===== src/rtl/gray_stream_convert.sv =====
// -----------------------------------------------------------------------------
// gray_stream_convert
//
// Raster-scans a multi-channel image in a source SRAM and writes a single
// channel image to a destination SRAM at the same coordinates. One read is
// issued per cycle. The read address/valid travel through an RD_LAT-deep
// shift register that tracks the SRAM latency. A single registered compute
// stage follows, so every write lands exactly RD_LAT+1 cycles after its read.
//
// Conversion modes (latched at start):
//   0 luma       g = (77*c0 + 150*c1 + 29*c2 + 128) >> 8
//   1 max        g = max over all channels
//   2 passthru   g = c0
//   3 threshold  all-ones if scaled luma >= thresh, else 0
// If NUM_CH < 3, modes 0 and 3 fall back to passthrough.
//
// Ports:
//   clk, rst                  clock, asynchronous active-high reset
//   start                     begin a frame (sampled only in IDLE)
//   mode, thresh              conversion mode and mode-3 threshold
//   max_x, max_y              last x / y coordinate of the frame (inclusive)
//   x_addr_img, y_addr_img,
//   ren_img, rdat_img         source SRAM read port (channel 0 in the MSBs)
//   x_addr_out, y_addr_out,
//   wen_out, wdat_out         destination SRAM write port
//   busy                      high from the cycle after start to the last write
//   done                      one-cycle pulse after the last write
// -----------------------------------------------------------------------------
module gray_stream_convert #(
  parameter int X_MAX     = 200,
  parameter int Y_MAX     = 200,
  parameter int CH_WIDTH  = 8,
  parameter int NUM_CH    = 3,
  parameter int OUT_WIDTH = 8,
  parameter int RD_LAT    = 1
) (
  input  logic                       clk,
  input  logic                       rst,
  input  logic                       start,
  input  logic [1:0]                 mode,
  input  logic [OUT_WIDTH-1:0]       thresh,
  input  logic [$clog2(X_MAX)-1:0]   max_x,
  input  logic [$clog2(Y_MAX)-1:0]   max_y,
  output logic [$clog2(X_MAX):0]     x_addr_img,
  output logic [$clog2(Y_MAX):0]     y_addr_img,
  output logic                       ren_img,
  input  logic [NUM_CH*CH_WIDTH-1:0] rdat_img,
  output logic [$clog2(X_MAX):0]     x_addr_out,
  output logic [$clog2(Y_MAX):0]     y_addr_out,
  output logic                       wen_out,
  output logic [OUT_WIDTH-1:0]       wdat_out,
  output logic                       busy,
  output logic                       done
);

  localparam int XW  = $clog2(X_MAX);
  localparam int YW  = $clog2(Y_MAX);
  localparam int AXW = XW + 1;
  localparam int AYW = YW + 1;
  // Luma intermediate: 256*(2^CH_WIDTH-1)+128 always fits in CH_WIDTH+9 bits.
  localparam int LW  = CH_WIDTH + 9;
  localparam bit HAS_LUMA = (NUM_CH >= 3);

  typedef enum logic [1:0] {
    IDLE  = 2'd0,
    RUN   = 2'd1,
    DRAIN = 2'd2,
    FIN   = 2'd3
  } state_t;

  state_t state_q, state_d;

  // Frame configuration, captured when a frame starts.
  logic [1:0]           mode_q;
  logic [OUT_WIDTH-1:0] thresh_q;
  logic [XW-1:0]        max_x_q;
  logic [YW-1:0]        max_y_q;

  // Raster counter.
  logic [AXW-1:0] x_q, x_d;
  logic [AYW-1:0] y_q, y_d;

  logic issue;       // a read is issued this cycle
  logic issue_last;  // the current raster position is the last pixel
  logic x_at_end;

  // Output register stage.
  logic                 wen_q;
  logic                 wlast_q;
  logic [AXW-1:0]       wx_q;
  logic [AYW-1:0]       wy_q;
  logic [OUT_WIDTH-1:0] wdat_q;
  logic [OUT_WIDTH-1:0] wdat_d;

  // ---------------------------------------------------------------------------
  // Control FSM
  // ---------------------------------------------------------------------------
  always_ff @(posedge clk or posedge rst) begin
    if (rst) begin
      state_q  <= IDLE;
      x_q      <= '0;
      y_q      <= '0;
      mode_q   <= '0;
      thresh_q <= '0;
      max_x_q  <= '0;
      max_y_q  <= '0;
    end else begin
      state_q <= state_d;
      x_q     <= x_d;
      y_q     <= y_d;
      if (state_q == IDLE && start) begin
        mode_q   <= mode;
        thresh_q <= thresh;
        max_x_q  <= max_x;
        max_y_q  <= max_y;
      end
    end
  end

  assign x_at_end   = (x_q == {1'b0, max_x_q});
  assign issue_last = x_at_end && (y_q == {1'b0, max_y_q});

  always_comb begin
    state_d = state_q;
    x_d     = x_q;
    y_d     = y_q;
    issue   = 1'b0;
    case (state_q)
      IDLE: begin
        if (start) begin
          x_d     = '0;
          y_d     = '0;
          state_d = RUN;
        end
      end
      RUN: begin
        issue = 1'b1;
        if (x_at_end) begin
          x_d = '0;
          y_d = y_q + AYW'(1);
        end else begin
          x_d = x_q + AXW'(1);
        end
        if (issue_last) begin
          state_d = DRAIN;
        end
      end
      DRAIN: begin
        // The last pixel's write is on the port this cycle.
        if (wen_q && wlast_q) begin
          state_d = FIN;
        end
      end
      FIN: begin
        state_d = IDLE;
      end
      default: begin
        state_d = IDLE;
      end
    endcase
  end

  assign ren_img    = issue;
  assign x_addr_img = issue ? x_q : '0;
  assign y_addr_img = issue ? y_q : '0;
  assign busy       = (state_q == RUN) || (state_q == DRAIN);
  assign done       = (state_q == FIN);

  // ---------------------------------------------------------------------------
  // Read-latency shift register: stage RD_LAT-1 lines up with valid rdat_img.
  // ---------------------------------------------------------------------------
  for (genvar gi = 0; gi < RD_LAT; gi++) begin : g_rd
    logic           v_q;
    logic           last_q;
    logic [AXW-1:0] sx_q;
    logic [AYW-1:0] sy_q;
    logic           v_in;
    logic           last_in;
    logic [AXW-1:0] sx_in;
    logic [AYW-1:0] sy_in;

    if (gi == 0) begin : g_src
      assign v_in    = issue;
      assign last_in = issue_last;
      assign sx_in   = x_q;
      assign sy_in   = y_q;
    end else begin : g_src
      assign v_in    = g_rd[gi-1].v_q;
      assign last_in = g_rd[gi-1].last_q;
      assign sx_in   = g_rd[gi-1].sx_q;
      assign sy_in   = g_rd[gi-1].sy_q;
    end

    always_ff @(posedge clk or posedge rst) begin
      if (rst) begin
        v_q    <= 1'b0;
        last_q <= 1'b0;
        sx_q   <= '0;
        sy_q   <= '0;
      end else begin
        v_q    <= v_in;
        last_q <= v_in && last_in;
        sx_q   <= sx_in;
        sy_q   <= sy_in;
      end
    end
  end

  logic           rd_v;
  logic           rd_last;
  logic [AXW-1:0] rd_x;
  logic [AYW-1:0] rd_y;

  assign rd_v    = g_rd[RD_LAT-1].v_q;
  assign rd_last = g_rd[RD_LAT-1].last_q;
  assign rd_x    = g_rd[RD_LAT-1].sx_q;
  assign rd_y    = g_rd[RD_LAT-1].sy_q;

  // ---------------------------------------------------------------------------
  // Pixel conversion
  // ---------------------------------------------------------------------------
  logic [CH_WIDTH-1:0] ch [NUM_CH];

  for (genvar gi = 0; gi < NUM_CH; gi++) begin : g_ch
    // Channel 0 sits in the most significant slice.
    assign ch[gi] = rdat_img[(NUM_CH-1-gi)*CH_WIDTH +: CH_WIDTH];
  end

  logic [CH_WIDTH-1:0] ch_max;

  always_comb begin
    ch_max = ch[0];
    for (int i = 1; i < NUM_CH; i++) begin
      if (ch[i] > ch_max) begin
        ch_max = ch[i];
      end
    end
  end

  logic [CH_WIDTH-1:0] luma;

  if (HAS_LUMA) begin : g_luma
    logic [LW-1:0] luma_sum;
    assign luma_sum = LW'(ch[0]) * LW'(77)
                    + LW'(ch[1]) * LW'(150)
                    + LW'(ch[2]) * LW'(29)
                    + LW'(128);
    assign luma = CH_WIDTH'(luma_sum >> 8);
  end else begin : g_luma
    assign luma = ch[0];
  end

  logic [CH_WIDTH-1:0]  g_sel;
  logic [OUT_WIDTH-1:0] g_scaled;
  logic                 thr_en;

  always_comb begin
    g_sel = ch[0];
    case (mode_q)
      2'd0:    g_sel = luma;
      2'd1:    g_sel = ch_max;
      2'd2:    g_sel = ch[0];
      default: g_sel = luma;
    endcase
  end

  if (CH_WIDTH >= OUT_WIDTH) begin : g_scale
    assign g_scaled = OUT_WIDTH'(g_sel >> (CH_WIDTH - OUT_WIDTH));
  end else begin : g_scale
    assign g_scaled = {g_sel, {(OUT_WIDTH-CH_WIDTH){1'b0}}};
  end

  // Without three channels there is no luma, so thresholding is disabled too.
  assign thr_en = (mode_q == 2'd3) && HAS_LUMA;

  always_comb begin
    wdat_d = g_scaled;
    if (thr_en) begin
      wdat_d = (g_scaled >= thresh_q) ? {OUT_WIDTH{1'b1}} : {OUT_WIDTH{1'b0}};
    end
  end

  // ---------------------------------------------------------------------------
  // Registered compute stage drives the destination write port.
  // ---------------------------------------------------------------------------
  always_ff @(posedge clk or posedge rst) begin
    if (rst) begin
      wen_q   <= 1'b0;
      wlast_q <= 1'b0;
      wx_q    <= '0;
      wy_q    <= '0;
      wdat_q  <= '0;
    end else begin
      wen_q   <= rd_v;
      wlast_q <= rd_v && rd_last;
      if (rd_v) begin
        wx_q   <= rd_x;
        wy_q   <= rd_y;
        wdat_q <= wdat_d;
      end else begin
        wx_q   <= '0;
        wy_q   <= '0;
        wdat_q <= '0;
      end
    end
  end

  assign wen_out    = wen_q;
  assign x_addr_out = wx_q;
  assign y_addr_out = wy_q;
  assign wdat_out   = wdat_q;

endmodule


===== config.mk =====
export PLATFORM = ihp-sg13g2
export DESIGN_NAME = gray_stream_convert
export DESIGN_NICKNAME = d
export VERILOG_FILES = /design/src/rtl/gray_stream_convert.sv
export SDC_FILE = /design/constraint.sdc
export NUM_CORES = 1
export LEC_CHECK = 0
export CAP_MARGIN = 5
export CORE_MARGIN = 22
export CORE_UTILIZATION = 52
export CTS_BUF_LIST = sg13g2_buf_4 sg13g2_buf_8
export CTS_CLUSTER_SIZE = 7
export DETAILED_ROUTE_END_ITERATION = 12
export DONT_BUFFER_PORTS = 1
export PLACE_DENSITY = 0.68
export SYNTH_ARGS = -nofsm -noshare
export SYNTH_HDL_FRONTEND = slang
export SYNTH_SLANG_ARGS = --single-unit
export TNS_END_PERCENT = 30

===== constraint.sdc =====
create_clock -name clk -period 5.29 [get_ports clk]
set_input_delay 0.529 -clock clk [delete_from_list [all_inputs] [get_ports clk]]
set_output_delay 0.529 -clock clk [all_outputs]
set_load 0.005 [all_outputs]

===== ihp-sg13g2_excerpts/config.mk =====
# Some lines of ihp-sg13g2/config.mk
# A value set with ?= is a default, which the design's own settings replace.
export DONT_USE_CELLS += \
sg13g2_lgcp_1 \
sg13g2_sighold \
sg13g2_slgcp_1 \
sg13g2_dfrbp_2
export IO_PLACER_V ?= Metal2
export IO_PLACER_H ?= Metal3
export MIN_ROUTING_LAYER    ?= Metal2
export MAX_ROUTING_LAYER    ?= Metal5

===== ihp-sg13g2_excerpts/tech.lef =====
# Some lines of ihp-sg13g2/lef/sg13g2_tech.lef
LAYER Metal2
  TYPE ROUTING ;
  DIRECTION VERTICAL ;
  PITCH 0.48 ;
  WIDTH 0.20 ;
END Metal2
LAYER Metal3
  TYPE ROUTING ;
  DIRECTION HORIZONTAL ;
  PITCH 0.42 ;
  WIDTH 0.20 ;
END Metal3
LAYER Metal4
  TYPE ROUTING ;
  DIRECTION VERTICAL ;
  PITCH 0.48 ;
  WIDTH 0.20 ;
END Metal4
LAYER Metal5
  TYPE ROUTING ;
  DIRECTION HORIZONTAL ;
  PITCH 0.42 ;
  WIDTH 0.20 ;
END Metal5
# Some lines of ihp-sg13g2/lef/sg13g2_stdcell.lef
SITE CoreSite
  CLASS CORE ;
  SIZE 0.48 BY 3.78 ;
END CoreSite

===== ihp-sg13g2_excerpts/setRC.tcl =====
# Some lines of ihp-sg13g2/setRC.tcl
# Resistance in kohm and capacitance in pF, per um of wire. Final timing uses extracted values instead.
set_layer_rc -layer Metal2 -resistance 2.53519E-03 -capacitance 1.69121E-04
set_layer_rc -layer Metal3 -resistance 1.54329E-03 -capacitance 1.82832E-04
set_layer_rc -layer Metal4 -resistance 6.31424E-04 -capacitance 1.66454E-04
set_layer_rc -layer Metal5 -resistance 6.84051E-04 -capacitance 8.57431E-05
set_wire_rc -signal -resistance 2.07259E-03 -capacitance 1.73072E-04
set_wire_rc -clock -resistance 2.48603E-03 -capacitance 1.44812E-04

===== ihp-sg13g2_excerpts/cells.lib =====
/* Excerpt of the cell library that the flow read, with its values unchanged. It holds, for a
   selection of cell families, the type with the most instances after synthesis of run 1. Some cells
   of the worst setup path after synthesis of run 1 are included. Some of that path's arcs have
   their delay table, with only the index points near the path's slews and loads. Where several
   tables fit an arc's edges, the slowest sets its delay; tables that set no delay on this path are
   left out. Other cells, attributes and tables are omitted. */
/* ihp-sg13g2/lib/sg13g2_stdcell_typ_1p20V_25C.lib */
library (sg13g2_stdcell_typ_1p20V_25C) {
  delay_model : table_lookup;
  capacitive_load_unit (1,pf);
  leakage_power_unit : "1pW";
  time_unit : "1ns";
  voltage_unit : "1V";
  input_threshold_pct_fall : 50;
  input_threshold_pct_rise : 50;
  nom_temperature : 25;
  nom_voltage : 1.2;
  output_threshold_pct_fall : 50;
  output_threshold_pct_rise : 50;
  slew_lower_threshold_pct_fall : 20;
  slew_lower_threshold_pct_rise : 20;
  slew_upper_threshold_pct_fall : 80;
  slew_upper_threshold_pct_rise : 80;
  operating_conditions (sg13g2_stdcell_typ_1p20V_25C) {
    process : 1;
    temperature : 25;
    voltage : 1.2;
  }
  lu_table_template (TIMING_DELAY_7x7ds1) {
    variable_1 : input_net_transition;
    variable_2 : total_output_net_capacitance;
  }
  cell (sg13g2_a21o_1) {
    area : 12.7008;
    pin (X) {
      direction : "output";
      function : "((A1*A2)+B1)";
      max_capacitance : 0.3;
      timing () {
        related_pin : "A2";
        timing_sense : positive_unate;
        timing_type : combinational;
        when : "!B1";
        cell_fall (TIMING_DELAY_7x7ds1) {
          index_1 ("0.0186, 0.0966");
          index_2 ("0.001, 0.0234, 0.039");
          values ( \
            "0.100553, 0.165033, 0.201213", \
            "0.131804, 0.196942, 0.23306" \
          );
        }
      }
    }
    pin (A1) {
      direction : "input";
      capacitance : 0.00271758;
      rise_capacitance : 0.00270998;
      fall_capacitance : 0.00272519;
    }
    pin (A2) {
      direction : "input";
      capacitance : 0.00280734;
      rise_capacitance : 0.00285139;
      fall_capacitance : 0.00276328;
    }
    pin (B1) {
      direction : "input";
      capacitance : 0.00263163;
      rise_capacitance : 0.00269596;
      fall_capacitance : 0.00256731;
    }
  }
  cell (sg13g2_buf_2) {
    area : 9.072;
    pin (X) {
      direction : "output";
      function : "A";
      max_capacitance : 0.6;
      timing () {
        related_pin : "A";
        timing_sense : positive_unate;
        timing_type : combinational;
        cell_rise (TIMING_DELAY_7x7ds1) {
          index_1 ("0.0186, 0.0966, 0.174, 0.3294");
          index_2 ("0.001, 0.0468, 0.078");
          values ( \
            "0.0560683, 0.126202, 0.169967", \
            "0.0935084, 0.164723, 0.20844", \
            "0.117733, 0.190429, 0.234213", \
            "0.152792, 0.229717, 0.272788" \
          );
        }
      }
    }
    pin (A) {
      direction : "input";
      capacitance : 0.00261926;
      rise_capacitance : 0.002663;
      fall_capacitance : 0.00257552;
    }
  }
  cell (sg13g2_mux2_1) {
    area : 18.144;
    pin (X) {
      direction : "output";
      function : "(!S*A0)+(S*A1)";
      max_capacitance : 0.3;
      timing () {
        related_pin : "S";
        timing_sense : negative_unate;
        timing_type : combinational;
        when : "(A0 * !A1)";
        cell_fall (TIMING_DELAY_7x7ds1) {
          index_1 ("0.0186, 0.0966, 0.174, 0.3294");
          index_2 ("0.001, 0.0234");
          values ( \
            "0.138607, 0.204684", \
            "0.171992, 0.237997", \
            "0.193266, 0.259153", \
            "0.223782, 0.289763" \
          );
        }
      }
    }
    pin (A0) {
      direction : "input";
      capacitance : 0.00278055;
      rise_capacitance : 0.00282301;
      fall_capacitance : 0.00273808;
    }
    pin (A1) {
      direction : "input";
      capacitance : 0.00288461;
      rise_capacitance : 0.0029269;
      fall_capacitance : 0.00284232;
    }
    pin (S) {
      direction : "input";
      capacitance : 0.00505031;
      rise_capacitance : 0.00509659;
      fall_capacitance : 0.00500403;
    }
  }
  cell (sg13g2_nand2_1) {
    area : 7.2576;
    cell_leakage_power : 81.2456;
    pin (Y) {
      direction : "output";
      function : "!(A*B)";
      max_capacitance : 0.3;
      timing () {
        related_pin : "B";
        timing_sense : negative_unate;
        timing_type : combinational;
        cell_fall (TIMING_DELAY_7x7ds1) {
          index_1 ("0.0186, 0.0966");
          index_2 ("0.001, 0.0234");
          values ( \
            "0.0350609, 0.128175", \
            "0.0596944, 0.16506" \
          );
        }
      }
    }
    pin (A) {
      direction : "input";
      capacitance : 0.00288593;
      rise_capacitance : 0.00292764;
      fall_capacitance : 0.00284422;
    }
    pin (B) {
      direction : "input";
      capacitance : 0.00297812;
      rise_capacitance : 0.00309603;
      fall_capacitance : 0.0028602;
    }
  }
  cell (sg13g2_nor2_1) {
    area : 7.2576;
    cell_leakage_power : 82.9235;
    pin (Y) {
      direction : "output";
      function : "!(A+B)";
      max_capacitance : 0.3;
      timing () {
        related_pin : "A";
        timing_sense : negative_unate;
        timing_type : combinational;
        cell_fall (TIMING_DELAY_7x7ds1) {
          index_1 ("0.0186, 0.0966");
          index_2 ("0.001, 0.0234, 0.039");
          values ( \
            "0.025147, 0.0766595, 0.111257", \
            "0.0514367, 0.123247, 0.160424" \
          );
        }
      }
    }
    pin (A) {
      direction : "input";
      capacitance : 0.00304068;
      rise_capacitance : 0.00301218;
      fall_capacitance : 0.00306918;
    }
    pin (B) {
      direction : "input";
      capacitance : 0.00291906;
      rise_capacitance : 0.00299277;
      fall_capacitance : 0.00284534;
    }
  }
  cell (sg13g2_o21ai_1) {
    area : 9.072;
    cell_leakage_power : 126.64;
    pin (Y) {
      direction : "output";
      function : "!((A1+A2)*B1)";
      max_capacitance : 0.3;
    }
    pin (A1) {
      direction : "input";
      capacitance : 0.00337155;
      rise_capacitance : 0.00346418;
      fall_capacitance : 0.00327892;
    }
    pin (A2) {
      direction : "input";
      capacitance : 0.0033406;
      rise_capacitance : 0.00352754;
      fall_capacitance : 0.00315366;
    }
    pin (B1) {
      direction : "input";
      capacitance : 0.00320963;
      rise_capacitance : 0.00329962;
      fall_capacitance : 0.00311964;
    }
  }
  cell (sg13g2_or4_1) {
    area : 14.5152;
    pin (X) {
      direction : "output";
      function : "(A+B+C+D)";
      max_capacitance : 0.3;
      timing () {
        related_pin : "B";
        timing_sense : positive_unate;
        timing_type : combinational;
        cell_fall (TIMING_DELAY_7x7ds1) {
          index_1 ("0.0186, 0.0966, 0.174");
          index_2 ("0.001, 0.0234");
          values ( \
            "0.181325, 0.268258", \
            "0.207851, 0.294941", \
            "0.227657, 0.315357" \
          );
        }
      }
    }
    pin (A) {
      direction : "input";
      capacitance : 0.00258785;
      rise_capacitance : 0.00260102;
      fall_capacitance : 0.00257468;
    }
    pin (B) {
      direction : "input";
      capacitance : 0.00249715;
      rise_capacitance : 0.00253225;
      fall_capacitance : 0.00246206;
    }
    pin (C) {
      direction : "input";
      capacitance : 0.00246439;
      rise_capacitance : 0.00251537;
      fall_capacitance : 0.00241342;
    }
    pin (D) {
      direction : "input";
      capacitance : 0.00238229;
      rise_capacitance : 0.00248657;
      fall_capacitance : 0.00227801;
    }
  }
  cell (sg13g2_xnor2_1) {
    area : 14.5152;
    cell_leakage_power : 194.767;
    pin (Y) {
      direction : "output";
      function : "!(A^B)";
      max_capacitance : 0.3;
    }
    pin (A) {
      direction : "input";
      capacitance : 0.00562179;
      rise_capacitance : 0.00565498;
      fall_capacitance : 0.0055886;
    }
    pin (B) {
      direction : "input";
      capacitance : 0.00508831;
      rise_capacitance : 0.00510961;
      fall_capacitance : 0.00506701;
    }
  }
}

== Word-level counts from Yosys, hierarchy flattened ==
Index checks and enable logic that the tools add are counted.
Operators by class
  multipliers: 3
  equal/unequal tests: 12
  $add $sub $neg: 5
  reductions and logical operators: 11
  multiplexer cells: 20
  order comparisons: 3
Operators with widths (count)
  two-way mux 9 bit: 7
  two-way mux 8 bit: 5
  one-hot mux 9 bit (2 select lines): 2
  multiplier 8 x 7 -> 15 bit, second input constant: 2
  adder 9 x 1 -> 9 bit, second input constant: 2
  == test 9 x 8 -> 1 bit: 2
  adder 15 x 16 -> 16 bit: 1
  adder 16 x 13 -> 16 bit: 1
  adder 16 x 8 -> 16 bit, second input constant: 1
  > comparator 8 bit: 2
  one-hot mux 8 bit (2 select lines): 1
  multiplier 8 x 5 -> 13 bit, second input constant: 1
  == test 2 bit, second input constant: 4
  >= comparator 8 bit: 1
  inequality test 2 bit, second input constant: 4
  one-hot mux 2 bit (4 select lines): 1
  two-way mux 2 bit: 3
  AND reduction 3 bit: 2
  logical AND 1 bit: 5
  == test 2 x 1 -> 1 bit, second input constant: 2
  zero test 2 bit: 1
  AND reduction 2 bit: 1
  nonzero test 2 bit: 1
  logical OR 1 bit: 1
  two-way mux 1 bit: 1
Storage, ports and cells
  register bits after elaboration: 94

== Longest topological paths before layout ==
Gate-level depths: netlist of run 1.
  depth after elaboration: 9
  gate-level depth with buffers: 29
  mapped depth without buffers: 22

== Worst setup path before layout of run 1 ==
OpenSTA, ideal clock, no wires.
  path type: input-to-reg
  start: input rdat_img[13]
  end: register wdat_q[1] (netlist: wdat_out[1])
  arrival: 3.898 ns
  buffers on the path: 2
  cell stages on the path: 24
  path slack: 1.271 ns
  library setup time: 0.121 ns
  cells stage by stage: buf_2 nor2_1 a21o_1 a221oi_1 nand4_1 xnor2_1 mux2_1 nor4_2 mux2_2 nand2_1 mux2_1 a221oi_1 and4_1 nor4_1 nor2b_2 nand2_1 a221oi_1 a21o_2 o21ai_1 or4_1 a21o_1 a221oi_1 buf_2 nand3b_1
On the way
  cells in the longest elaborated chain, start to end: 9
  elaborated cells on any way between the ends: 13
  those cells by class: add/sub: 3; mul: 1; order compare: 3; mux: 6
RTL lines
  from (decl): line 47  | input logic [NUM_CH*CH_WIDTH-1:0] rdat_img,
  multiplier 8 x 7 -> 15 bit / > comparator 8 bit (equally long branches): line 245, 234
  adder 15 x 16 -> 16 bit / two-way mux 8 bit (equally long branches): line 245, 234
  adder 16 x 13 -> 16 bit / > comparator 8 bit (equally long branches): line 246, 234
  adder 16 x 8 -> 16 bit / two-way mux 8 bit (equally long branches): line 247, 234
  one-hot mux 8 bit (2 select lines) (*): line 259  | case (mode_q)
  >= comparator 8 bit: line 279  | wdat_d = (g_scaled >= thresh_q) ? {OUT_WIDTH{1'b1}} : {OUT_WIDTH{1'b0}};
  two-way mux 8 bit: line 279
  two-way mux 8 bit (*): line 278  | if (thr_en) begin
  two-way mux 8 bit (*): line 296  | if (rd_v) begin
  to (signal assigned): line 299  | wdat_q <= wdat_d;
  to (decl): line 92  | logic [OUT_WIDTH-1:0] wdat_q;
Mark *: on every way between the ends. The rest lies on a longest branch, timed or not.
A chain may end at the register's enable or synchronous reset.

== Worst setup path after layout of run 1 ==
  start: input rdat_img[13]
  end: register wdat_q[7] (netlist: wdat_out[7])
Same word-level chain as after synthesis.

== Cells and area after synthesis of run 1, for the excerpt's cell types ==
Instances and area
  o21ai_1: count 137, total area 1242.9 um^2
  nor2_1: count 132, total area 958.0 um^2
  nand2_1: count 118, total area 856.4 um^2
  xnor2_1: count 113, total area 1640.2 um^2
  mux2_1: count 54, total area 979.8 um^2
  a21o_1: count 46, total area 584.2 um^2
  buf_2: count 14, total area 127.0 um^2
  or4_1: count 6, total area 87.1 um^2
  types not in the excerpt (29): count 770, total area 11275.3 um^2
  all cells: count 1390, total area 17750.9 um^2

== Cell delays on the worst setup path before layout of run 1 ==
OpenSTA, ideal clock, no wires.
Start of the path
  path type: input-to-reg
  input arrival: 0.5290 ns
Arc by arc
  buf_2: arc A->X, transitions rise->rise, slew at the input 0.0000 ns, output load 0.0331 pF, cell delay 0.0961 ns
  nor2_1: arc A->Y, transitions rise->fall, slew at the input 0.0770 ns, output load 0.0076 pF, cell delay 0.0646 ns
  a21o_1: arc B1->X, transitions fall->fall, slew at the input 0.0450 ns, output load 0.0030 pF, cell delay 0.1068 ns
  a221oi_1: arc A2->Y, transitions fall->rise, slew at the input 0.0278 ns, output load 0.0088 pF, cell delay 0.1915 ns
  nand4_1: arc D->Y, transitions rise->fall, slew at the input 0.1779 ns, output load 0.0117 pF, cell delay 0.2167 ns
  xnor2_1: arc A->Y, transitions fall->rise, slew at the input 0.1763 ns, output load 0.0255 pF, cell delay 0.2593 ns
  mux2_1: arc S->X, transitions rise->fall, slew at the input 0.2431 ns, output load 0.0084 pF, cell delay 0.2286 ns
  nor4_2: arc A->Y, transitions fall->rise, slew at the input 0.0504 ns, output load 0.0158 pF, cell delay 0.2107 ns
  mux2_2: arc S->X, transitions rise->fall, slew at the input 0.1941 ns, output load 0.0112 pF, cell delay 0.2362 ns
  nand2_1: arc A->Y, transitions fall->rise, slew at the input 0.0494 ns, output load 0.0080 pF, cell delay 0.0538 ns
  mux2_1: arc S->X, transitions rise->fall, slew at the input 0.0528 ns, output load 0.0030 pF, cell delay 0.1591 ns
  a221oi_1: arc A1->Y, transitions fall->rise, slew at the input 0.0354 ns, output load 0.0082 pF, cell delay 0.1775 ns
  and4_1: arc A->X, transitions rise->rise, slew at the input 0.1724 ns, output load 0.0096 pF, cell delay 0.2005 ns
  nor4_1: arc B->Y, transitions rise->fall, slew at the input 0.0667 ns, output load 0.0055 pF, cell delay 0.0629 ns
  nor2b_2: arc A->Y, transitions fall->rise, slew at the input 0.0710 ns, output load 0.0094 pF, cell delay 0.0712 ns
  nand2_1: arc B->Y, transitions rise->fall, slew at the input 0.0651 ns, output load 0.0030 pF, cell delay 0.0585 ns
  a221oi_1: arc A2->Y, transitions fall->rise, slew at the input 0.0473 ns, output load 0.0029 pF, cell delay 0.1469 ns
  a21o_2: arc A2->X, transitions rise->rise, slew at the input 0.1070 ns, output load 0.0094 pF, cell delay 0.1419 ns
  o21ai_1: arc A1->Y, transitions rise->fall, slew at the input 0.0386 ns, output load 0.0025 pF, cell delay 0.0596 ns
  or4_1: arc B->X, transitions fall->fall, slew at the input 0.0371 ns, output load 0.0050 pF, cell delay 0.2032 ns
  a21o_1: arc A2->X, transitions fall->fall, slew at the input 0.0485 ns, output load 0.0029 pF, cell delay 0.1181 ns
  a221oi_1: arc B1->Y, transitions fall->rise, slew at the input 0.0276 ns, output load 0.0027 pF, cell delay 0.1135 ns
  buf_2: arc A->X, transitions rise->rise, slew at the input 0.1036 ns, output load 0.0180 pF, cell delay 0.1222 ns
  nand3b_1: arc A_N->Y, transitions rise->rise, slew at the input 0.0508 ns, output load 0.0014 pF, cell delay 0.0699 ns
End of the path
  arrival: 3.8983 ns
  required time: 5.1690 ns
  path slack: 1.2707 ns

==> metrics.yaml, run 1 <==
use_metal2: 0.221
synth_seq_area_share: 0.259
io_pins: 101
htreeDepth: 4
gr-usage-metal4: 0.00323
grt_pass1_wl_mm: 59.2
path_max_fanout: 30
antenna_found_initial: 0
cts_setup_buffers: 0
skew_ps: 3.24
die-area_mm2: 0.0523
grt_max_degree: 35
hold_violations: 0
clk_pin_slew_ps: 30
hold_class: "flip-flop to flip-flop"
p_int_uw: 2250
crit_type: "primary input to flip-flop"
max-slew-margin-rel: 0.752
irDropWorstVdd_v: 0.00994
synth_seq_cells: 94
grtUsagemetal3: 0.164
hpwl_mm: 29.7
clock_latency_ps: 230
min_period_ps: 4560
final_nets: 1393
clockRootBuffer: "buf_8"
cts_buffers: 17
wl_per_cell_um: 28.0
failed_checks: "max-fanout violations"
fmax_ghz: 0.219
swShare: 0.370
power_frac_comb: 0.533
crit_required_ps: 5390
core_area_mm2: 0.0334
yosys_warnings: 1
cts_hold_buf: 0
ant_nets: 0
clockBufferDepth: 2
cap_violations: 0
vias: 9326
grt_overflow: 0
die_h_um: 229
period_share: 0.862
via_per_inst: 6.96
rsz0062_at_grt: "false"
wirelength_mm: 37.5
cts_resized: 0
netlist_area_mm2: 0.0178
worst_ep_arrival_time_ps: 4670
maxSlewViolCount: 0
dp_slack_ps: 583
tritoncts: "done"
pwr-share-clk: 0.113
clock-sinks: 94
instances_no_fill: 1340
dp.cells: 1321
seq_power_share: 0.355
rows: 48
tightest_slew_ps: 622
num_antenna_cells: 0
grtUsageTotal: 0.0956
tns_ps: 0
setup-violations-final: 0
syn_to_final_growth_pct: -0.940
cp-end-kind: "flip-flop"
layout-drive-gt1-share: 0.0187
drv_fanout: 1
dr.pass1.iters: 5
synth_cell_types: 37
first_iter_violations: 524
layout_setup_ws_ps: 729
die_w_um: 229
syn-num-nets: 1443
grt_pass1_vias: 9079
p_leak_uw: 1.06
synthFlopType: "dfrbpq_1"
status: "finished with violations"
p_per_area_mw_per_mm2: 203
final_util: 0.526
avgSynthCellArea_um2: 12.8
syn-instance-count: 1390
p_sw_uw: 1320
start_util: 0.531
tapCellCount: 0
cp-start-kind: "primary input"
place.gp.congestion: 0.525
io_buffers: 0
busiest_layer: "Metal2"
drcViolationCount: 0
-- power groups by stage --
stage	Clock, uW	Combinational, uW	Sequential, uW
6_report	402	1900	1260
5_1_grt	434	2120	1280
4_1_cts	411	1880	1270
3_5_place_dp	0	1860	1280
3_3_place_gp	0	1840	1280
2_1_floorplan	0	1590	1240
-- registers in the layout (all words and copies together), names as in the netlist, 9 cells and up --
name / count
g_rd.sx_in: 9
g_rd.sx_q: 9
g_rd.sy_in: 9
g_rd.sy_q: 9
x_addr_out: 9
y_addr_out: 9
-- synthesized netlist by cell type, types with 13 or more instances --
master / count / area, um2
buf_2: 14 / 127
and4_1: 13 / 189
nor4_1: 18 / 196
mux2_1: 54 / 980
nand4_1: 28 / 305
and2_1: 69 / 626
o21ai_1: 137 / 1240
a22oi_1: 31 / 336
a221oi_1: 35 / 508
xor2_1: 43 / 624
buf_1: 92 / 668
a21o_1: 46 / 584
nand3b_1: 20 / 254
nand2b_1: 40 / 363
nor3_1: 37 / 336
xnor2_1: 113 / 1640
nor2b_1: 27 / 245
inv_1: 42 / 229
dfrbpq_1: 94 / 4600
a21oi_1: 80 / 726
nand2_1: 118 / 856
nor2_1: 132 / 958
or2_1: 24 / 218
nand3_1: 44 / 399
-- layout by cell type (no fill, tap or decap), drive strengths merged, types with 31 or more instances in the layout --
cell type  netlist  layout
a21o            47      47
nor2           133     133
nor3            37      37
nand2          119     119
nand2b          40      40
a221oi          35      35
inv             43      45
nand3           44      44
mux2            55      55
o21ai          137     137
a21oi           81      81
and2            69      69
buf            112      60
dfrbpq          94      94
xnor2          113     113
xor2            43      43
a22oi           31      31
-- layout make-up --
| cell class | count | area, um2 |
|---|---|---|
| fillers | 2008 | 15900 |
| multi-input cells | 1141 | 12000 |
| flip-flops and latches | 94 | 4600 |
| clock buffers | 17 | 401 |
| repair buffers | 43 | 312 |
| inverters | 43 | 236 |
| clock inverters | 2 | 10.9 |
-- critical path, cell delays in order --
cell	delay (ps)
xnor2_1	180
xnor2_1	150
xnor2_1	190
nand4_1	290
xnor2_1	370
mux2_1	250
nor4_2	230
mux2_1	220
nor3_1	160
o21ai_1	100
a221oi_1	230
nand4_1	220
nand2_1	100
xnor2_1	120
a21oi_1	130
o21ai_1	120
a21o_2	140
o21ai_1	70
or4_1	210
or2_1	110
a221oi_1	370
nand3b_1	160
-- layer usage --
metal / vias to the layer above / wire, um / part of all wire
Metal1: 4775 / - / -
Metal2: 4298 / 18000 / 0.48
Metal3: 251 / 18200 / 0.49
Metal4: 2 / 1310 / 0.035
Metal5: - / 3 / 0.000080
-- stage by stage --
stage,hold WS (ps),total power [uW],cell area (um2)
global placement,215,3110,17200
CTS,228,3560,17600
global route,248,3840,17600
floorplan,191,2830,17800
detailed placement,220,3140,17200
finish,230,3560,17600
-- logic make-up after synthesis --
logic type,count (synthesis),share of synthesized area
simple gates,599,0.300
mux,55,0.0563
compound gates,331,0.193
xor+xnor,156,0.128
flops,94,0.259
buf+inv,155,0.0635
-- worst paths after layout --
| path | slack [ps] | to | startpoint | cells past startpoint |
|---|---|---|---|---|
| max | 730 | wdat_out[7]$_DFF_PP0_ | rdat_img[13] | 22 |
| min | 230 | g_rd[0].sx_q[8]$_DFF_PP0_ | g_rd[0].sx_in[8]$_DFFE_PP0P_ | 0 |
| max reg2reg | 2960 | wdat_out[7]$_DFF_PP0_ | mode_q[1]$_DFFE_PP0P_ | 13 |
| min reg2reg | 230 | g_rd[0].sx_q[8]$_DFF_PP0_ | g_rd[0].sx_in[8]$_DFFE_PP0P_ | 0 |
| max in group asynchronous | 3720 | thresh_q[6]$_DFFE_PP0P_ | rst | 5 |
| min in group asynchronous | 590 | g_rd[0].sy_in[4]$_DFFE_PP0P_ | rst | 1 |
Power figures use the tool's default switching activity.
==> run 2: changes to the inputs <==
- CTS_BUF_LIST: sg13g2_buf_4 sg13g2_buf_8 -> sg13g2_buf_16
==> run 2 against run 1 <==
Via count up 0.13%. Critical endpoint unchanged. Sequential power hardly changed. The run still ends with max-fanout violations unresolved. Critical path depth did not move. Hold slack got worse by 3.5 ps. Die area unchanged. Core utilization grew 1.1 points. Worst setup slack lost 7.4 ps. Clock power increased by 67%. Register-to-register slack barely moved. Combinational power is essentially flat. Routed wire length is 0.39% higher.
==> metrics.yaml, run 2 (synthesis results as in run 1) <==
p_leak_uw: 1.05
antenna_found_initial: 0
rows: 48
skew_ps: 11.2
worstHoldStart: "g_rd[0].sx_in[8]$_DFFE_PP0P_"
die_w_um: 229
min_period_ps: 4570
crit_required_ps: 5380
grtUsageTotal: 0.0956
vias: 9338
cts_buffers: 17
whs_ps: 227
irDropWorstVdd_v: 0.0100
layout_setup_ws_ps: 721
grt_pass1_wl_mm: 59.3
cap_violations: 0
grt_overflow: 0
core_area_mm2: 0.0334
syn_to_final_growth_pct: 1.14
dpl-instance-area_mm2: 0.0172
layout_common_cells: "137 x o21ai_1, 132 x nor2_1, 118 x nand2_1"
hold_class: "flip-flop to flip-flop"
tritoncts: "done"
clockBufferDepth: 2
max-slew-margin-rel: 0.753
path_max_fanout: 30
fin_area_mm2: 0.0180
tns_ps: 0
io_pins: 101
wl_per_cell_um: 28.1
place.gp.congestion: 0.525
htreeDepth: 4
num_antenna_cells: 0
period_share: 0.864
via_per_inst: 6.97
maxSlewViolCount: 0
start_util: 0.531
die-area_mm2: 0.0523
tightest_slew_ps: 619
layout-drive-gt1-share: 0.0187
rr_worst_depth: 13
first_iter_violations: 529
cp-end-kind: "flip-flop"
startpoint: "rdat_img[13]"
clock_latency_ps: 220
hold_depth: 0
crit_type: "primary input to flip-flop"
dr.pass1.iters: 5
reg2reg_from: "mode_q[1]$_DFFE_PP0P_"
dp_slack_ps: 583
drcViolationCount: 0
cts_resized: 0
final_util: 0.537
clk_pin_slew_ps: 20
tapCellCount: 0
cp-start-kind: "primary input"
clock-sinks: 94
io_buffers: 0
fmax_ghz: 0.219
hpwl_mm: 29.7
ant_nets: 0
drv_fanout: 1
rsz0062_at_grt: "false"
clockRootBuffer: "buf_16"
cts_hold_buf: 0
cts_setup_buffers: 0
grt_pass1_vias: 9072
p_per_area_mw_per_mm2: 214
grt_max_degree: 35
failed_checks: "max-fanout violations"
status: "finished with violations"
worst_ep_arrival_time_ps: 4660
final_common_cell: "o21ai_1"
final_nets: 1393
wirelength_mm: 37.7
hold_violations: 0
die_h_um: 229
setup-violations-final: 0
-- run 2: changes by cell type in the layout (fill, tap and decap cells not counted) --
| cell | before | now |
|---|---|---|
| buf_16 | 0 | 17 |
| buf_8 | 17 | 0 |
-- run 2: final cells by class --
| cell class | count | area (um2) |
|---|---|---|
| flip-flops and latches | 94 | 4600 |
| repair buffers | 43 | 312 |
| fillers | 1964 | 15500 |
| inverters | 43 | 236 |
| clock buffers | 17 | 771 |
| clock inverters | 2 | 10.9 |
| multi-input cells | 1141 | 12000 |
-- run 2: metal layers --
layer / up-vias / GRT usage / wire [um]
Metal1: 4771 / - / -
Metal5: - / 0 / 52
Metal3: 270 / 0.164 / 18100
Metal4: 6 / 0.00297 / 1320
Metal2: 4291 / 0.221 / 18200
-- run 2: path summary, 6_finish.rpt --
check                      slack (ps)                      endpoint
hold / removal                    230     g_rd[0].sx_q[8]$_DFF_PP0_
setup reg to reg                 2970         wdat_out[7]$_DFF_PP0_
max in group asynchronous        3690  g_rd[0].sx_in[8]$_DFFE_PP0P_
setup / recovery                  720         wdat_out[7]$_DFF_PP0_
min in group asynchronous         610  g_rd[0].sy_in[4]$_DFFE_PP0P_
hold reg to reg                   230     g_rd[0].sx_q[8]$_DFF_PP0_
-- run 2: critical path, stage by stage --
cell and delay, ps:
xnor2_1 190, xnor2_1 150, xnor2_1 180, nand4_1 290, xnor2_1 360, mux2_1 250, nor4_2 240, mux2_1 220
nor3_1 160, o21ai_1 100, a221oi_1 230, nand4_1 220, nand2_1 100, xnor2_1 120, a21oi_1 130, o21ai_1 120
a21o_2 140, o21ai_1 70, or4_1 210, or2_1 110, a221oi_1 360, nand3b_1 160
-- run 2: power breakdown --
group          internal [uW]  total (uW)  switching (uW)
Sequential              1190        1270            79.4
Combinational            825        1900            1070
Clock                    464         672             207
Total                   2480        3830            1360
-- run 2: metrics by stage --
stage	power (uW)	cells
2_1_floorplan	2830	1390
3_3_place_gp	3110	1321
3_5_place_dp	3140	1321
4_1_cts	3830	1340
5_1_grt	4110	1340
6_report	3830	1340
==> run 3: changes to the inputs <==
- clock period: 5.29 -> 5.85 ns (I/O delays scaled with it)
==> run 3 against run 2 <==
The run still ends with max-fanout violations unresolved. Count of clock-buffer cells in the layout did not move. Critical path depth unchanged. Non-clock buffer count increased by 2. Clock power decreased by 9.8%. Sequential cell count is the same. Clock skew about the same. Core utilization is essentially flat. First-iteration DRC count shrank 1.3%. Global-route usage about the same. Via count up 0.43%. Register-to-register slack better by 570 ps. Largest power group unchanged.
==> metrics.yaml, run 3 (synthesis results as in run 1) <==
min_period_ps: 4760
drcViolationCount: 0
wl_per_cell_um: 28.4
final_common_cell: "o21ai_1"
via_per_inst: 6.99
start_util: 0.531
clock_latency_ps: 210
p_leak_uw: 1.04
skew_ps: 10.8
layout_common_cells: "137 x o21ai_1, 132 x nor2_1, 118 x nand2_1"
p_sw_uw: 1240
grt_overflow: 0
crit_required_ps: 5940
io_pins: 101
power_frac_comb: 0.496
clockRootBuffer: "buf_16"
seq_power_share: 0.331
grt_pass1_vias: 9156
path_max_fanout: 34
tightest_slew_ps: 690
max-slew-margin-rel: 0.725
metal2_length_mm: 18.4
die_w_um: 229
clk_pin_slew_ps: 20
cap_violations: 0
nFillCells: 1948
syn_to_final_growth_pct: 1.23
grtUsageTotal: 0.0957
multi_input_area_mm2: 0.0120
first_iter_violations: 522
p_per_area_mw_per_mm2: 194
final_nets: 1395
tritoncts: "done"
cts_buffers: 17
vias: 9378
io_buffers: 0
cts_resized: 0
pwr-share-clk: 0.174
metal3_wirelength_mm: 18.4
rsz0062_at_grt: "false"
hold_violations: 0
num_antenna_cells: 0
die_h_um: 229
setup-violations-final: 0
swShare: 0.356
maxSlewViolCount: 0
tapCellCount: 0
failed_checks: "max-fanout violations"
grt_pass1_wl_mm: 59.6
antenna_found_initial: 0
cts_setup_buffers: 0
status: "finished with violations"
ant_nets: 0
final_util: 0.537
wirelength_mm: 38.1
seq_area_mm2: 0.00460
drv_fanout: 1
hold_class: "flip-flop to flip-flop"
irDropWorstVdd_v: 0.00254
grt_max_degree: 35
clock-sinks: 94
clockBufferDepth: 2
fmax_ghz: 0.210
tns_ps: 0
wl_metal4_mm: 1.26
dr.pass1.iters: 4
core_area_mm2: 0.0334
p_int_uw: 2240
period_share: 0.814
place.gp.congestion: 0.524
cp-end-kind: "flip-flop"
worst_ep_arrival_time_ps: 4850
hpwl_mm: 29.8
layout-drive-gt1-share: 0.0186
rows: 48
cts_hold_buf: 0
crit_type: "primary input to flip-flop"
cp-start-kind: "primary input"
htreeDepth: 4
die-area_mm2: 0.0523
==> run 3: cell types whose count changed in the layout (fill, tap and decap cells not counted) <==
cell / change
buf_1: +2
==> run 3: final cells by class <==
type	instances	area share
clock inverters	2	0.000606
multi-input cells	1141	0.669
repair buffers	45	0.0182
inverters	43	0.0131
clock buffers	17	0.0429
flip-flops and latches	94	0.256
==> run 3: path summary, 6_finish.rpt <==
kind	from	endpoint	slack, ps	depth (start not counted)
max	rdat_img[10]	wdat_out[2]$_DFF_PP0_	1090	22
min	g_rd[0].sx_in[8]$_DFFE_PP0P_	g_rd[0].sx_q[8]$_DFF_PP0_	220	0
max reg2reg	mode_q[0]$_DFFE_PP0P_	wdat_out[2]$_DFF_PP0_	3540	13
min reg2reg	g_rd[0].sx_in[8]$_DFFE_PP0P_	g_rd[0].sx_q[8]$_DFF_PP0_	220	0
max in group asynchronous	rst	max_x_q[6]$_DFFE_PP0P_	4230	5
min in group asynchronous	rst	y_addr_out[0]$_DFF_PP0_	630	1
==> run 3: metal layers <==
metal | global-route usage | share of wire | vias up
Metal5 | 0 | 0.0012 | -
Metal4 | 0.000680 | 0.033 | 2
Metal3 | 0.167 | 0.48 | 238
Metal2 | 0.221 | 0.48 | 4351
Metal1 | - | - | 4787
==> run 3: worst max-delay path, cell delays in order <==
cell and delay (ps):
nand3b_1 190, nor2_1 120, or4_1 110, nand4_1 560, xor2_1 300, xor2_1 240, xnor2_1 130, or2_1 130
a221oi_1 420, nand4_1 280, and2_1 140, and4_1 100, or2_1 120, a22oi_1 140, a22oi_1 90, a221oi_1 140
a21o_2 150, o21ai_1 70, or4_1 210, a21o_1 120, a221oi_1 340, nand3b_1 160
==> run 3: per-stage QoR <==
step                hold slack (ps)  instances  cell area, um2  total power [uW]  worst slack, ps
floorplan                       191       1390           17800              2560             1770
detailed placement              214       1323           17200              2840              946
CTS                             225       1342           18000              3460             1160
global placement                212       1323           17200              2810             1020
global route                    239       1342           18000              3710              743
finish                          223       1342           18000              3480             1090
==> run 3: power by group through the flow <==
stage	combinational [uW]	sequential (uW)	clock, uW
global placement	1660	1150	0
CTS	1700	1150	612
detailed placement	1690	1160	0
global route	1910	1170	635
floorplan	1440	1120	0
finish	1730	1150	606
